[config.mk]
export PLATFORM = ihp-sg13g2
export DESIGN_NAME = maze_cell_store
export DESIGN_NICKNAME = d
export VERILOG_FILES = /design/src/rtl/maze_cell_store.sv
export SDC_FILE = /design/constraint.sdc
export NUM_CORES = 2
export LEC_CHECK = 0
export BUFFER_PORTS_ARGS = -buffer_cell sg13g2_buf_2
export CELL_PAD_IN_SITES_DETAIL_PLACEMENT = 0
export CELL_PAD_IN_SITES_GLOBAL_PLACEMENT = 1
export CORE_MARGIN = 20
export CORE_UTILIZATION = 30
export CTS_BUF_LIST = sg13g2_buf_4 sg13g2_buf_8
export CTS_CLUSTER_SIZE = 5
export DETAILED_ROUTE_END_ITERATION = 8
export PLACE_DENSITY_LB_ADDON = 0.25
export SLEW_MARGIN = 20
export SYNTH_ARGS = -nofsm -noshare
export SYNTH_HDL_FRONTEND = slang
export SYNTH_SLANG_ARGS = --single-unit
[constraint.sdc]
create_clock -name clock -period 1.8 [get_ports clock]
set_input_delay 0.36 -clock clock [delete_from_list [all_inputs] [get_ports clock]]
set_output_delay 0.36 -clock clock [all_outputs]
set_load 0.02 [all_outputs]
[src/rtl/maze_cell_store.sv]
// Maze cell store: 1 bit per cell (1 = wall), written by the generator and read by the
// display path with a fixed 2-cycle pipelined latency, plus a built-in clear sequencer.
module maze_cell_store #(
  parameter int   WIDTH      = 30,
  parameter int   HEIGHT     = 40,
  parameter int   ADDR_W     = 11,
  parameter logic INIT_VALUE = 1'b1
) (
  input  logic              clock,
  input  logic              resetApp,
  input  logic              init_start,
  output logic              init_busy,
  output logic              init_done,
  input  logic              wr_en,
  input  logic [ADDR_W-1:0] wr_addr,
  input  logic              wr_data,
  input  logic              rd_en,
  input  logic [ADDR_W-1:0] rd_addr,
  output logic              rd_valid,
  output logic              rd_data,
  output logic              rd_oob
);

  localparam int                N    = WIDTH * HEIGHT;
  localparam logic [ADDR_W:0]   N_W  = (ADDR_W + 1)'(N);
  localparam logic [ADDR_W-1:0] LAST = ADDR_W'(N - 1);

  typedef enum logic [1:0] {IDLE, CLEAR, READY} state_t;

  state_t            state, state_nxt;
  logic [ADDR_W-1:0] cnt, cnt_nxt;
  logic              done_nxt;

  logic              mem [N];
  logic              mem_we;
  logic [ADDR_W-1:0] mem_addr;
  logic              mem_din;

  logic              vld_p1;
  logic              oob_p1;
  logic              data_p1;

  function automatic logic in_range(input logic [ADDR_W-1:0] a);
    return {1'b0, a} < N_W;
  endfunction

  // A new init_start always wins, so a pass in progress restarts without a done pulse.
  always_comb begin
    state_nxt = state;
    cnt_nxt   = cnt;
    done_nxt  = 1'b0;
    if (init_start) begin
      state_nxt = CLEAR;
      cnt_nxt   = '0;
    end else if (state == CLEAR) begin
      if (cnt == LAST) begin
        state_nxt = READY;
        done_nxt  = 1'b1;
      end else begin
        cnt_nxt = cnt + 1'b1;
      end
    end
  end

  always_ff @(posedge clock or posedge resetApp) begin
    if (resetApp) begin
      state     <= IDLE;
      cnt       <= '0;
      init_done <= 1'b0;
    end else begin
      state     <= state_nxt;
      cnt       <= cnt_nxt;
      init_done <= done_nxt;
    end
  end

  assign init_busy = (state == CLEAR);

  // Single write port shared by the clear sequencer and the generator.
  always_comb begin
    mem_we   = 1'b0;
    mem_addr = '0;
    mem_din  = 1'b0;
    if (state == CLEAR) begin
      mem_we   = 1'b1;
      mem_addr = cnt;
      mem_din  = INIT_VALUE;
    end else if (state == READY && wr_en && in_range(wr_addr)) begin
      mem_we   = 1'b1;
      mem_addr = wr_addr;
      mem_din  = wr_data;
    end
  end

  always_ff @(posedge clock) begin
    if (mem_we) begin
      mem[mem_addr] <= mem_din;
    end
  end

  // Stage 1: register flags and sample the array on the request edge (read-first).
  always_ff @(posedge clock or posedge resetApp) begin
    if (resetApp) begin
      vld_p1 <= 1'b0;
    end else begin
      vld_p1 <= rd_en;
    end
  end

  always_ff @(posedge clock) begin
    if (rd_en) begin
      oob_p1  <= !in_range(rd_addr);
      data_p1 <= (state == READY && in_range(rd_addr)) ? mem[rd_addr] : INIT_VALUE;
    end
  end

  // Stage 2: output registers hold their last response while rd_valid is low.
  always_ff @(posedge clock or posedge resetApp) begin
    if (resetApp) begin
      rd_valid <= 1'b0;
      rd_data  <= 1'b0;
      rd_oob   <= 1'b0;
    end else begin
      rd_valid <= vld_p1;
      if (vld_p1) begin
        rd_data <= data_p1;
        rd_oob  <= oob_p1;
      end
    end
  end

endmodule
---- Yosys cells after proc, flatten, opt, wreduce, memory -nomap -nowiden ----
Memory sizes are Yosys's and may differ from the RTL's. A register that Yosys moved wholly into a read port is not among the register bits.
Index checks and enable logic that the tools add are counted.
storage, ports and cells
  register bits after elaboration ......... 19
  bits in writable memories ............... 1200
  logic and storage cells ................. 42
  memories kept ........................... 1
memory list
  name  depth  bits a word  read ports  clocked after memory_dff  write ports  RTL line  source
  mem   1200   1            1           1                         1            34        logic mem [N];
operators by class
  $add $sub $neg .......................... 1
  magnitude comparators ................... 2
  eq/ne operators ......................... 4
  multiplexer cells ....................... 17
  reduce and logical (&&, ||, !) cells .... 9
operators by type and width
  cell                   number
  $mux 11                5
  $lt 11x11->1 const B   2
  $add 11x1->11 const B  1
  $eq 11x11->1 const B   1
  $mux 1                 9
  $mux 2                 3
  $reduce_and 2->1       2
  $reduce_bool 2->1      2
  $logic_and 1x1->1      3
  $eq 2x1->1 const B     1
  $eq 2x2->1 const B     1
  $logic_not 1->1        2
  $ne 2x2->1 const B     1

---- Logic depth before layout (Yosys ltp) ----
  word-level depth ........................ 7
  gate-level depth with buffers ........... 16

---- Least setup slack after synthesis ----
No wires, ideal clock.
  path type ............................... input-to-reg
  from .................................... in wr_addr[4]
  to ...................................... mem mem[711]
  data arrival time ....................... 1.732 ns
  data required time ...................... 1.678 ns
  slack ................................... -0.054 ns
  stages on the path ...................... 16
  path buffers ............................ 8
  path through ............................ buf_16 a21oi_2 o21ai_1 a21oi_2 buf_8 buf_16 a22oi_1 buf_4 nand3b_1 buf_8 or2_1 buf_4 buf_16 buf_8 nor2_2 mux2_1
between the ends
  cells in the longest elaborated chain, start to end .. 6
  elaborated cells between the ends (all ways) .. 10
  classes of those cells .................. 1 x order compare; 8 x mux; 1 x reduce/logical
ends and longest elaborated chain
  element                       RTL line  source
  start, declared               15        input logic [ADDR_W-1:0] wr_addr,
  $lt 11x11->1                  44        return {1'b0, a} < N_W;
  $logic_and 1x1->1             88        end else if (state == READY && wr_en && in_range(wr_addr)) begin
  $mux 1                        88
  $mux 1                        84        if (state == CLEAR) begin
  $mux 1                        96        if (mem_we) begin
  $mux 1 (implied by the code)  97        mem[mem_addr] <= mem_din;
  end, declared                 34
Several ways; a longest one is shown, not always the timed one.

---- Worst setup path in the final report ----
  from .................................... in rd_addr[3]
  to ...................................... reg data_p1, read port of mem
between the ends
  cells in the longest elaborated chain, start to end .. 3
ends and longest elaborated chain
  element                           RTL line  source
  start, declared                   18        input logic [ADDR_W-1:0] rd_addr,
  $lt 11x11->1                      44
  $logic_and 1x1->1                 113       data_p1 <= (state == READY && in_range(rd_addr)) ? mem[rd_addr] : INIT_VALUE;
  $logic_not 1->1 (no source line)  n/a
  end, declared                     41        logic data_p1;
Several ways; a longest one is shown, not always the timed one.
A chain may end at the register's enable or synchronous reset.

==> run summary <==
Max Fclk - 505.0 MHz
CTS Sinks - 1220
Worst slew pin tran - 0.5651 ns
Cell Chain, Critical Path - buf_2 -> buf_4 -> nor2b_1 -> buf_2 -> a21o_1 -> o21ai_1 -> a221oi_1 -> buf_8 -> buf_1 -> o21ai_1 -> and3_1 -> nor4_2 -> a221oi_1
Antenna violations before repair - 3
Max Slew Vio Count - 0
Post-route DRC - 0
DR WL/cell - 40.33 µm
Worst Clk Skew - 0.01945 ns
Placed Instances - 7323
Post-route cell area - 158000 µm²
Largest stage delay, worst path - 0.47 ns
Final Util - 39.04%
Wire length on Metal2 - 163300 µm
Delay-heaviest family, CP - compound AO/OA/AOI/OAI gates
Min-Delay Path Class - primary input to async pin
Endpoints failing setup - 1012
Tot Pwr - 62.25 mW
RSZ-0062 raised after global routing - yes
Dpl hpwl - 241600 µm
Mux cell area share after synthesis - 27.54%
Worst-skew pair later-pin latency - 0.52 ns
Final Hold Fails - 0
GR peak layer - Metal2
Max-cap violations - 0
Outcome - finished with violations
TritonCTS Buffers - 325
First-pass GRT wire length - 442100 µm
Crit path kind - primary input to register
Die ar. - 459600 µm²
Metal2 Track Usage GR - 19.99%
Worst EP required - 2.18 ns
Crit end category - register
Yosys cell types - 41
Vias in the first global route - 49.21k
Total Routing Usage GR - 8.696%
DP Area - 140900 µm²
Number of routed nets with antenna violations - 0
GPL Wtd Cong - 0.4736
Placement Rows - 168
Overflow after GRT - 0
Combinational family with the most area after synthesis - multiplexers
Most frequent cells in the layout - mux2_1, dfrbpq_1, tiehi, buf_8, buf_1
Post-place setup slack - -0.9399 ns
Die Wd - 678.0 µm
Via/cell ratio - 5.768
Worst-path clk slew - 0.03 ns
Xor-xnor portion of the synthesized cell area - 0.1070%
CP max FO - 8
Ports - 33
Area of the mapped netlist - 122100 µm²
Wire length on Metal3 - 149200 µm
Count of buffers from port buffering - 32
Violated checks - fanout limit, setup timing
Metal3 Usage GRT - 15.08%
Final std cells w/o fill - 7879
Synthesized instance count - 5350
Lkg Pwr - 16640 nW
WL Metal4 - 5042 µm
Crit path max-delay cell type - a221oi_1
Initial core utilization - 30.16%
WP data arrival - 2.36 ns
Share of layout cells above drive strength 1 - 29.80%
Simple-Gate Fraction of Synth Area - 12.45%
Well Taps - 0
Fillcell total - 24.34k
Die height - 678.0 µm
Metal4 usage - 0.1008%
Vias - 45.45k
Post-route minimum period - 1.980 ns
Synthesized area per cell - 22.82 µm²
Compound-Gate Fraction of Synth Area - 2.079%
TritonCTS clock tree - done
Largest net degree at the start of global routing - 17
H-tree levels - 6
Tcrit/Tclk final - 110.0%
Critical Path Source Type - primary input
Post-synth top flop - dfrbpq_1
Seq/Total Area, Yosys - 48.95%
Worst setup margin - -0.1803 ns
Number of synthesis warnings - 1
Synthesis-stage register bit count - 1220
Area grow syn2layout - 29.42%
Max_slew headroom - 77.46%
Root Driver - buf_8
Iteration-0 DRC Markers - 1859
Max-fanout violation count - 1
Clock tree buffer depth - 4
Nets - 7896
WL final - 317700 µm
Worst vdd ir - 12.81 mV
Placeable Area - 404800 µm²
Critical path buffers and inverters - 5
TritonRoute pass-1 iters - 5
Pwr Density - 394.0 nW/µm²
Most common cell after layout, fill and taps aside - mux2_1
cells in the mapped netlist, types with 9 or more instances:
cell | count | area [µm²]
nor2_1 | 263 | 1909
buf_4 | 122 | 1771
or2_1 | 43 | 390.1
a22oi_1 | 37 | 401.4
nor2b_2 | 34 | 431.8
a221oi_1 | 26 | 377.4
nand3b_1 | 12 | 152.4
dfrbpq_1 | 1220 | 59770
buf_16 | 39 | 1769
buf_2 | 72 | 653.2
o21ai_1 | 121 | 1098
nand2_1 | 545 | 3955
nor3_1 | 18 | 163.3
a21oi_1 | 46 | 417.3
buf_8 | 231 | 5449
nor4_1 | 15 | 163.3
buf_1 | 142 | 1031
a21oi_2 | 9 | 130.6
nor2b_1 | 12 | 108.9
a21o_1 | 9 | 114.3
nand2_2 | 182 | 1981
nand4_1 | 15 | 163.3
nand3_1 | 44 | 399.2
mux2_1 | 1276 | 23150
mux4_1 | 275 | 10480
nor2_2 | 359 | 3908
inv_1 | 15 | 81.65
and2_1 | 19 | 172.4
nand2b_1 | 112 | 1016
metrics by stage:
stage	TNS, ns	hold slack [ns]
2_1_floorplan	-4.413	0.2171
3_3_place_gp	-383.55	0.2293
3_5_place_dp	-422.64	0.2274
4_1_cts	-63.92	0.1092
5_1_grt	-245.05	0.08874
6_report	-41.13	0.2305
layer usage:
metal / up-vias / share of wire [%]
Metal5: - / 0.030
Metal4: 10 / 1.6
Metal3: 538 / 47
Metal2: 21189 / 51
Metal1: 23711 / -
cell families after synthesis:
| group | Yosys count |
|---|---|
| flip-flops | 1220 |
| other | 1 |
| buffers and inverters | 629 |
| XOR/XNOR | 9 |
| AO/OA/AOI/OAI | 248 |
| multiplexers | 1551 |
| AND/OR/NAND/NOR | 1692 |
layout make-up:
cell class                 count  area [µm²]  area share (%)
sequential                  1220       59770           37.82
antenna                        1       5.443        0.003445
timing repair buffer        1596       28450           18.01
multi-input combinational   3500       52940           33.51
clock buffer                 337        7949           5.030
inverter                      23       172.4          0.1091
tie                         1202        8724           5.521
timing repair:
item                                    4_1_cts  5_1_grt
hold buffers                                  3        0
gates resized for setup                     447      425
endpoints found under the setup margin     1134     1202
setup buffers                               118      111
hold endpoints to repair                      9        0
pin swaps                                   126      160
flip-flops by register name, indices dropped and copies added, names as in the netlist:
name	cells
vld_p1	1
rd_data	1
cnt	11
state	2
mem	1200
init_done	1
data_p1	1
oob_p1	1
rd_valid	1
rd_oob	1
power breakdown:
part | internal, mW | total, mW | switching, mW
registers | 36.8 | 36.9 | 0.0371
logic | 1.41 | 2.80 | 1.39
clock network | 13.7 | 22.6 | 8.84
total | 52.0 | 62.3 | 10.3
path summary, 6_finish.rpt:
| check | startpoint | end | slack, ns | depth (start not counted) |
|---|---|---|---|---|
| max in group asynchronous | resetApp | init_done | 1.26 | 3 |
| setup / recovery | rd_addr[3] | data_p1 | -0.18 | 13 |
| hold / removal | resetApp | cnt[10] | 0.23 | 2 |
| setup reg to reg | state[1] | mem[1098] | -0.15 | 15 |
| min in group clock | vld_p1 | rd_valid | 0.23 | 0 |
| hold reg to reg | vld_p1 | rd_valid | 0.23 | 0 |
Power figures use the tool's default switching activity.
